==> src/rtl/decode_stage.sv <==
// Registered instruction decode stage: R/I/J classification, field
// extraction, XLEN extension and load-use bubble insertion with a counter.
//
// Ports:
//   clk, rst            rising-edge clock, async active-high reset
//   in_valid/in_ready   upstream handshake, instruction is the payload
//   flush               synchronous kill of the bundle and load tracking
//   out_valid/out_ready downstream handshake for the registered bundle
//   R, I, J             one-hot type class
//   op, funct           opcode and function fields
//   rs, rt, rd, dest    register fields; dest = rd (R), rt (I), 0 (J)
//   shamt, imm, tar_add shift amount, immediate, jump target at XLEN
//   bubble_cnt          saturating count of inserted bubbles
module decode_stage #(
   parameter int          XLEN      = 32,
   parameter logic [5:0]  J_OP_A    = 6'b000001,
   parameter logic [5:0]  J_OP_B    = 6'b000010,
   parameter logic [5:0]  ZEXT_OP_A = 6'b000101,
   parameter logic [5:0]  ZEXT_OP_B = 6'b000110,
   parameter logic [5:0]  LOAD_OP   = 6'b100011,
   parameter logic [5:0]  STORE_OP  = 6'b101011,
   parameter int          CNT_W     = 16
) (
   input  logic             clk,
   input  logic             rst,
   input  logic             in_valid,
   output logic             in_ready,
   input  logic [31:0]      instruction,
   input  logic             flush,
   output logic             out_valid,
   input  logic             out_ready,
   output logic             R,
   output logic             I,
   output logic             J,
   output logic [5:0]       op,
   output logic [5:0]       funct,
   output logic [4:0]       rs,
   output logic [4:0]       rt,
   output logic [4:0]       rd,
   output logic [4:0]       dest,
   output logic [XLEN-1:0]  shamt,
   output logic [XLEN-1:0]  imm,
   output logic [XLEN-1:0]  tar_add,
   output logic [CNT_W-1:0] bubble_cnt
);

   logic [5:0]      d_op;
   logic [4:0]      d_rs;
   logic [4:0]      d_rt;
   logic [4:0]      d_rd;
   logic            d_r;
   logic            d_j;
   logic            d_zext;
   logic [4:0]      d_dest;
   logic [XLEN-1:0] d_imm;

   logic            ld_pend;
   logic [4:0]      ld_rt;
   logic            free;
   logic            haz;
   logic            accept;
   logic            bubble;

   assign d_op   = instruction[31:26];
   assign d_rs   = instruction[25:21];
   assign d_rt   = instruction[20:16];
   assign d_rd   = instruction[15:11];
   assign d_r    = (d_op == 6'd0);
   assign d_j    = (d_op == J_OP_A) || (d_op == J_OP_B);
   assign d_zext = (d_op == ZEXT_OP_A) || (d_op == ZEXT_OP_B);

   always_comb begin
      d_dest = d_rt;
      unique case (1'b1)
         d_r:     d_dest = d_rd;
         d_j:     d_dest = 5'd0;
         default: d_dest = d_rt;
      endcase
   end

   assign d_imm = d_zext
      ? {{(XLEN-16){1'b0}}, instruction[15:0]}
      : {{(XLEN-16){instruction[15]}}, instruction[15:0]};

   // Stores and R-types read rt; everything reads rs.
   assign free = !out_valid || out_ready;
   assign haz  = ld_pend && in_valid &&
                 ((d_rs == ld_rt) ||
                  ((d_rt == ld_rt) && (d_r || (d_op == STORE_OP))));

   assign in_ready = free && !flush && !haz;
   assign accept   = in_valid && in_ready;
   assign bubble   = free && !flush && haz;

   always_ff @(posedge clk or posedge rst) begin
      if (rst) begin
         out_valid  <= 1'b0;
         ld_pend    <= 1'b0;
         ld_rt      <= '0;
         bubble_cnt <= '0;
         R          <= 1'b0;
         I          <= 1'b0;
         J          <= 1'b0;
         op         <= '0;
         funct      <= '0;
         rs         <= '0;
         rt         <= '0;
         rd         <= '0;
         dest       <= '0;
         shamt      <= '0;
         imm        <= '0;
         tar_add    <= '0;
      end else if (flush) begin
         out_valid <= 1'b0;
         ld_pend   <= 1'b0;
      end else if (accept) begin
         out_valid <= 1'b1;
         R         <= d_r;
         I         <= !d_r && !d_j;
         J         <= d_j;
         op        <= d_op;
         funct     <= instruction[5:0];
         rs        <= d_rs;
         rt        <= d_rt;
         rd        <= d_rd;
         dest      <= d_dest;
         shamt     <= {{(XLEN-5){1'b0}}, instruction[10:6]};
         imm       <= d_imm;
         tar_add   <= {{(XLEN-26){1'b0}}, instruction[25:0]};
         // A load to r0 can never create a dependency.
         ld_pend   <= (d_op == LOAD_OP) && (d_rt != 5'd0);
         if ((d_op == LOAD_OP) && (d_rt != 5'd0))
            ld_rt <= d_rt;
      end else if (bubble) begin
         out_valid <= 1'b0;
         ld_pend   <= 1'b0;
         if (bubble_cnt != {CNT_W{1'b1}})
            bubble_cnt <= bubble_cnt + CNT_W'(1);
      end else if (free) begin
         out_valid <= 1'b0;
      end
   end

endmodule

==> config.mk <==
export PLATFORM = asap7
export DESIGN_NAME = decode_stage
export DESIGN_NICKNAME = d
export VERILOG_FILES = /design/src/rtl/decode_stage.sv
export SDC_FILE = /design/constraint.sdc
export NUM_CORES = 1
export LEC_CHECK = 0
export ABC_AREA = 0
export BUFFER_PORTS_ARGS = -buffer_cell BUFx2_ASAP7_75t_R
export CORE_AREA = 1.5 1.5 12.1 12.3
export CORNER = TC
export CTS_BUF_LIST = BUFx8_ASAP7_75t_R
export CTS_CLUSTER_DIAMETER = 50
export CTS_CLUSTER_SIZE = 24
export DETAILED_ROUTE_END_ITERATION = 8
export DIE_AREA = 0 0 13.6 13.8
export GPL_ROUTABILITY_DRIVEN = 0
export MAX_ROUTING_LAYER = M5
export PLACE_DENSITY = 0.81
export SYNTH_ARGS = -nofsm -noshare
export SYNTH_HDL_FRONTEND = slang
export SYNTH_SLANG_ARGS = --single-unit
==> constraint.sdc <==
# times in ps, capacitances in fF
create_clock -name clk -period 350 [get_ports clk]
set_input_delay 17.5 -clock clk [delete_from_list [all_inputs] [get_ports clk]]
set_output_delay 17.5 -clock clk [all_outputs]
set_load 1 [all_outputs]
Yosys cells after proc, flatten, opt, wreduce, memory -nomap -nowiden
Index checks and enable logic that the tools add are counted.
{ "word_totals": {"inputBits": 37, "regBits": 121} }
{ "classes": {"muxes": 9, "n_bitwise": 2, "n_reduce_logical": 26, "n_addsub": 1, "n_eq_ne": 9} }
{ "ops": {"columns": ["cell", "count"], "rows": [
  ["2-to-1 mux 32 bit", 1],
  ["adder 16 x 1 -> 16 bit, second input constant", 1],
  ["inequality test 16 bit, second input constant", 1],
  ["== test 6 x 3 -> 1 bit, second input constant", 2],
  ["== test 6 bit, second input constant", 2],
  ["== test 5 bit", 2],
  ["case mux 5 bit (2 select lines)", 1],
  ["logical AND 1 bit", 9],
  ["2-to-1 mux 1 bit", 7],
  ["== test 6 x 1 -> 1 bit, second input constant", 1],
  ["== test 6 x 2 -> 1 bit, second input constant", 1],
  ["logical NOT 6 bit", 1],
  ["logical NOT 1 bit", 5],
  ["logical OR 1 bit", 5],
  ["nonzero test 5 bit", 1],
  ["AND reduction 4 bit", 1],
  ["nonzero test 4 bit", 1],
  ["AND reduction 3 bit", 1],
  ["nonzero test 3 bit", 1],
  ["inverter 1 bit", 2],
  ["AND reduction 2 bit", 1]
]} }

Longest topological paths before layout
Gate-level depths: netlist of the first run.
{ "depth": {"word_depth": 10, "mapped_depth": 8, "depth_no_buf": 6} }

Worst setup path before layout of the first run
No wires, ideal clock.
{ "synth_timing": {"path_type": "register -> register", "from": "reg bubble_cnt[1]", "to": "reg bubble_cnt[10]", "arrival_ps": 296.6, "path_slack_ps": 28.2, "stages_incl_launch_ff": 9, "period_less_slack_ps": 321.8, "setup_time_ps": 25.3, "n_path_buf": 2, "path_cell_list": "DFFASRHQNx1 > OR5x2 > OR3x1 > BUFx6f > NOR3x1 > AO211x2 > BUFx6f > OR3x1 > XNOR2x1"} }
{ "synth_via": {"elab_chain_cells": 2} }
{ "synth_lines": {"columns": ["element", "line", "text"], "rows": [
  ["start: declaration", "44", "output logic [CNT_W-1:0] bubble_cnt"],
  ["start signal: assignment", "138", "bubble_cnt <= bubble_cnt + CNT_W'(1);"],
  ["parallel branches: the longest is 2 deep, another holds adder 16 x 1 -> 16 bit", null, null]
]} }
Several ways; the timed one is not identified.
A chain may end at the register's enable or synchronous reset.

Worst setup path after layout of the first run
{ "layout_timing": {"from": "reg ld_rt[3]", "to": "reg imm[7]"} }
{ "layout_via": {"elab_chain_cells": 8} }
{ "layout_lines": {"columns": ["element", "line", "text"], "rows": [
  ["start: declaration", "58", "logic [4:0] ld_rt;"],
  ["start signal: assignment", "133", "ld_rt <= d_rt;"],
  ["== test 5 bit", "89", "((d_rt == ld_rt) && (d_r || (d_op == STORE_OP))));"],
  ["logical AND 1 bit", "89", null],
  ["logical OR 1 bit (*)", "88", "((d_rs == ld_rt) ||"],
  ["logical AND 1 bit (*)", "87", "assign haz = ld_pend && in_valid &&"],
  ["logical NOT 1 bit (*)", "91", "assign in_ready = free && !flush && !haz;"],
  ["logical AND 1 bit (*)", "91", null],
  ["logical AND 1 bit (*)", "92", "assign accept = in_valid && in_ready;"],
  ["AND reduction 2 bit (no line) (*)", null, null],
  ["end signal: assignment", "128", "imm <= d_imm;"],
  ["end: declaration", "42", "output logic [XLEN-1:0] imm,"]
]} }
Mark *: on every way between the ends. The rest lies on a longest branch, timed or not.

==> metrics, run 1 <==
Longest Clk Path Bufs=2; CTS tree=done; RSZ-0062 raised after global routing=no; Inst Count DP=648; setup TNS=0 ps; gr usage total=10.53%; Setup CP Type=flop to flop; worst skew pair latency=53 ps; Overflow after GRT=0; hold crit path type=input port to flop; sw power=0.1796 mW; 1st-iter DRT viols=81; Max-cap violations=0; cell area after synthesis=55.42 um^2; status=finished, final reports clean; PwrDens=8266 mW/mm^2; Worst Path Arrival=369 ps; Pint=0.4052 mW; I/O pin cnt=186; Peak Freq=2997 MHz; sequential share of power=38.4%; # setup viols final=0; Via-to-Cell Ratio=5.757; Starting Density=49.73%; Synth cell types=38; share of cells above drive strength 1=45.82%; crit path launch type=flop; Max FO, Critical Path=22; Comb pwr share=29.5%; Setup crit end kind=flop; IO Port Bufs=152; DP Worst Slack=23.25 ps; area delta synth->final=27.65%; wire per inst=1.803 um; clock network fraction of design power=32.0%; post-route clock skew=3.124 ps; ys async rst share=100.0%; Seq/Total Area, Yosys=43.78%; Critical Path RT=385 ps; Avg Synthesized Cell Area=0.1332 um^2; Pins Over Slew Limit=0; clock-pin slew on the worst setup and hold paths=15 ps; CP top delay family=simple AND/OR/NAND/NOR gates; crit-path max cell delay=73 ps; Period Utilization, post-route=95.32%; post-synthesis cell count=416; FP Rows=39; Die Area=187.7 um^2; Multi-input gate area=19.92 um^2; total routed wirelength=1.262 mm; Final Hold Viols=0; clk sink count=64; pin count of the biggest net entering global routing=43; DRT Pass-1 Iters=4; CTS Buf Count=9; global-route wire length before repair=1.955 mm; root buffer cell=BUFx8; critical path's slowest cell=DFFASRHQNx1; Top FF cell, synth=DFFASRHQNx1; crit path cell chain=OR2x2 > AND5x2 > AND4x1 > OR4x2 > BUFx6f > BUFx6f > NAND2x1 > OA21x2; vias in the first global route=3,910; Die Y=13.80 um; PnR worst setup slack=16.37 ps; Lkg Pwr=51.46 nW; switching fraction of total power=30.71%; Synth warnings=1; Worst Path Buf+Inv=2; # DRC=0; Antenna diodes=0; Least-Margin Pin Slew=201.7 ps; HPWL Detailed=1.008 mm; # nets final=654; post-layout util=63.47%; core area=111.5 um^2; #FFs+latches synth=64; storage element area=24.26 um^2; Fill cells=591; peak supply drop=4686 uV; H-tree levels=3; post-route ant nets=0; DR vias=4,030; fin cells=700; Tmin final=333.6 ps; Pwr Total=0.5848 mW; Die X=13.60 um; most used cell, CP=BUFx6f; Rel. slew slack=36.98%
## flip-flops by register name, summed over array words and instances, names as in the netlist, 4 cells and up
name	count
bubble_cnt	16
dest	5
funct	5
imm	8
ld_rt	5
op	6
rd	4
rs	5
rt	4
## worst register-to-register path: stages, from the launching register on
cell and delay [ps]:
DFFASRHQNx1 73, OR2x2 33, AND5x2 30, AND4x1 22, OR4x2 55, BUFx6f 28, BUFx6f 29, NAND2x1 22
OA21x2 24
## cell type report
| type | instances | area share [%] |
|---|---|---|
| repair buffers | 197 | 20.82 |
| clock inverters | 5 | 0.3916 |
| well taps | 78 | 3.215 |
| clock buffers | 11 | 2.721 |
| tie cells | 97 | 5.998 |
| multi-input cells | 177 | 28.15 |
| flip-flops and latches | 64 | 34.30 |
| inverters | 71 | 4.411 |
## Yosys cell counts, types with 2 or more instances
master       count  area share [%]
BUFx2           92              12
INVx1           71             5.6
DFFASRHQNx1     64              44
NAND2x1         37             5.8
OA21x2          36             6.6
AOI21x1         12             2.5
OR3x1            9             1.4
NOR2x1           8             1.3
AND4x1           7             1.3
OR4x2            7             1.5
XOR2x2           7             2.0
OR2x2            6            0.95
XNOR2x1          6             1.9
XNOR2x2          6             1.7
AOI221x1         5             1.8
AND2x2           4            0.63
BUFx6f           4             1.1
NOR3x1           4             1.2
AND3x1           3            0.47
AO21x1           3            0.47
BUFx3            3            0.47
OR5x1            3            0.63
BUFx4f           2            0.42
OAI21x1          2            0.42
OR3x2            2            0.37
## kinds of logic (layout without fill, tap and decap cells)
logic type	after synthesis	count (layout)	synth area share, %
xor+xnor	19	19	5.656
buf+inv	173	284	20.13
compound gates	62	62	13.13
other cells	2	97	0.1579
simple gates	96	96	17.15
flops	64	64	43.78
## routing by layer
layer | track usage [%] | up-vias | wire, um | part of all wire [%]
M5 | 4.681 | 0 | 109 | 8.6
M7 | - | - | 0 | 0
M6 | - | 0 | 0 | 0
M2 | 16.93 | 2096 | 457 | 36
M3 | 15.37 | 303 | 576 | 46
M1 | - | 1519 | - | -
M4 | 2.947 | 112 | 119 | 9.4
## placed cells by master, fill, tap and decap left out, types with 2 or more instances in the layout
cell type / instances
BUFx3: 5
OR3x2: 2
XOR2x2: 7
BUFx6f: 4
AOI21x1: 12
BUFx2: 188
OR3x1: 9
TIELOx1: 33
AND3x1: 3
DFFASRHQNx1: 64
BUFx8: 11
OR4x2: 7
NAND2x1: 37
OR5x1: 3
INVx2: 3
AO21x1: 3
AOI221x1: 5
TIEHIx1: 64
INVx1: 72
OAI21x1: 2
OA21x2: 36
XNOR2x2: 6
OR2x2: 6
XNOR2x1: 6
NOR2x1: 8
AND2x2: 4
AND4x1: 7
NOR3x1: 4
## final timing paths
kind / endpoint / startpoint / cells past startpoint / slack [ps]
worst max-delay path: imm[7]$_DFFE_PP0P_ / ld_rt[3]$_DFFE_PP0P_ / 8 / 16
worst min-delay path: rt[2]$_DFFE_PP0P_ / instruction[18] / 2 / 1
worst max register to register: imm[7]$_DFFE_PP0P_ / ld_rt[3]$_DFFE_PP0P_ / 8 / 16
worst min register to register: dest[1]$_DFFE_PP0P_ / dest[1]$_DFFE_PP0P_ / 1 / 57
max in group asynchronous: imm[9]$_DFFE_PP0P_ / rst / 3 / 232
min in group asynchronous: rs[2]$_DFFE_PP0P_ / rst / 2 / 1
## power by group through the flow
stage / clock network, mW / logic (mW) / registers (mW)
CTS: 0.189 / 0.174 / 0.225
detailed placement: 0 / 0.167 / 0.228
global route: 0.195 / 0.184 / 0.226
floorplan: 0 / 0.127 / 0.226
finish: 0.187 / 0.173 / 0.225
global placement: 0 / 0.164 / 0.228
## what timing repair did
action | CTS | global route
setup buffers | 0 | 0
setup endpoints to repair | 0 | 0
gates resized for setup | 0 | 0
hold endpoints to repair | 38 | 1
hold buffers | 35 | 1
## per-stage QoR
stage          hold WS, ps  cell area [um^2]
6_report             1.112             70.74
5_1_grt             0.8351             70.74
4_1_cts             0.1695             70.67
3_5_place_dp         45.03             65.92
3_3_place_gp         44.68             65.92
2_1_floorplan        23.81             59.57
Note: power is estimated with default switching activity, not from simulation.
==> inputs of run 2 (changes only) <==
Settings changed: RECOVER_POWER set to 100.
==> run 2 against run 1 <==
Against the previous run:
- the run now ends with slew limit unresolved
- critical endpoint is now R$_DFFE_PP0P_
- routed wire length unchanged
- via count is 0.35% lower
- worst hold slack better by 0.17 ps
- highest routed layer unchanged
==> metrics, run 2 (synthesis gave the netlist of run 1 again) <==
max reg flops=16 (unchanged); hold depth=2 (unchanged); vias in the first global route=3,910 (unchanged); Via-to-Cell Ratio=5.737 (-0.35%); Worst Path Arrival=369 ps (about the same); DR vias=4,016 (-0.35%); post-CTS setup buffers=0 (unchanged); core area=111.5 um^2 (unchanged); crit path launch type=flop; Period Utilization, post-route=95.64% (+0.32 points); I/O pin cnt=186 (unchanged); DRT Pass-1 Iters=4 (unchanged); Die Area=187.7 um^2 (unchanged); Max FO, Critical Path=26 (+18%); area delta synth->final=27.10%; Pins Over Slew Limit=43 (+43); most common cell after layout, fill and taps aside=BUFx2; post-route clock skew=3.078 ps (-0.04578 ps); Least-Margin Pin Slew=363.5 ps (+161.8 ps); Multi-input gate area=19.74 um^2 (-0.88%); worst r2r path cells=6 (-2); 1st-iter DRT viols=89 (+9.9%); CTS tree=done; storage element area=24.26 um^2 (unchanged); CP top delay family=simple AND/OR/NAND/NOR gates; wire per inst=1.803 um (unchanged); Die Y=13.80 um (unchanged); clock-pin slew on the worst setup and hold paths=15 ps (about the same); Antenna diodes=0 (unchanged); Longest Clk Path Bufs=2 (unchanged); RSZ-0062 raised after global routing=no; crit-path max cell delay=72 ps (about the same); peak supply drop=4657 uV (-0.63%); Worst Path Buf+Inv=1 (-1); root buffer cell=BUFx8; Die X=13.60 um (unchanged); pin count of the biggest net entering global routing=43 (unchanged); Critical Path Stages=6 (-2); IO Port Bufs=152 (unchanged); PwrDens=8290 mW/mm^2 (+0.28%); # nets final=654 (unchanged); global-route wire length before repair=1.955 mm (unchanged); Final Hold Viols=0 (unchanged); FP Rows=39 (unchanged); post-layout util=63.20% (-0.27 points); HPWL Detailed=1.008 mm (unchanged); Rel. slew slack=-13.59% (-51 points); Setup crit end kind=flop; hold crit path type=input port to flop; # setup viols final=0 (unchanged); post-route ant nets=0 (unchanged); Tmin final=334.7 ps (+1.117 ps); CTS Buf Count=9 (unchanged); Overflow after GRT=0 (unchanged); total routed wirelength=1.262 mm (unchanged); share of cells above drive strength 1=45.50% (-0.32 points); gr usage total=10.53% (unchanged); Top Registers=bubble_cnt (16), imm (8), op (6); clk sink count=64 (unchanged); Fill cells=594 (+0.51%); crit path cell chain=XOR2x2 > AND5x1 > AND4x1 > OR4x2 > BUFx3 > OA21x2; Lkg Pwr=51.04 nW (-0.81%); post-cts sizing count=0 (unchanged); H-tree levels=3 (unchanged); failing checks=slew limit; Peak Freq=2987 MHz (-0.33%); commonest non-fill, non-tap cells in the layout=192 x BUFx2, 73 x INVx1, 64 x DFFASRHQNx1, 64 x TIEHIx1, 37 x NAND2x1; status=complete, but fails checks; setup TNS=0 ps (unchanged); Starting Density=49.73% (unchanged); # DRC=0 (unchanged); most flop-heavy register=bubble_cnt; Setup CP Type=flop to flop; Max-cap violations=0 (unchanged); critical path's slowest cell=DFFASRHQNx1; Critical Path RT=384 ps (about the same); cts hold-fix bufs=35 (unchanged); worst skew pair latency=53 ps (about the same)
[run 2: cell count changes in the layout (fill, tap and decap cells not counted)]
cell    delta
AND5x1     +1
AND5x2     -1
BUFx2      +4
BUFx3      -3
BUFx6f     -1
INVx1      +1
INVx2      -1
[run 2: final timing paths]
kind	from	to	slack, ps
min in group asynchronous	rst	rs[2]$_DFFE_PP0P_	54
max in group asynchronous	rst	imm[9]$_DFFE_PP0P_	118
min reg2reg	dest[1]$_DFFE_PP0P_	dest[1]$_DFFE_PP0P_	57
max	ld_rt[0]$_DFFE_PP0P_	R$_DFFE_PP0P_	15
max reg2reg	ld_rt[0]$_DFFE_PP0P_	R$_DFFE_PP0P_	15
min	instruction[18]	rt[2]$_DFFE_PP0P_	1
[run 2: worst reg2reg max path, delay by kind of cell (launching register included)]
family                    cells  stage delay [ps]
buffers and inverters         1               49
and+or+nand+nor               3              112
DFF                           1               72
xor gates and xnor gates      1               42
AOI/OAI and AO/OA             1               42
[run 2: layout make-up]
class / count / share of cell area, %
clock buffer: 11 / 2.732
clock inverter: 5 / 0.3933
inverter: 71 / 4.409
multi-input combinational: 177 / 28.03
sequential: 64 / 34.44
tap: 78 / 3.229
tie: 97 / 6.024
timing repair buffer: 197 / 20.74
[run 2: layer usage]
layer	global-route usage (%)	routed length, um
M7	-	0
M6	-	0
M5	4.681	110
M4	2.947	119
M3	15.37	576
M2	16.93	455
[run 2: where the power goes]
part	switching, mW	internal [mW]
combinational	0.0825	0.0892
sequential	0.0186	0.206
clock	0.0778	0.109
[run 2: through the flow]
stage               std cells  hold WS (ps)  setup WS [ps]  total power, mW  cell area, um^2
floorplan                 511         23.81          28.20           0.3528            59.57
global placement          648         44.68          27.65           0.3926            65.92
detailed placement        648         45.03          23.25           0.3952            65.92
CTS                       699        0.1695          19.20           0.5876            70.67
global route              700        0.8351          4.700           0.6046            70.44
finish                    700         1.280          15.25           0.5839            70.44
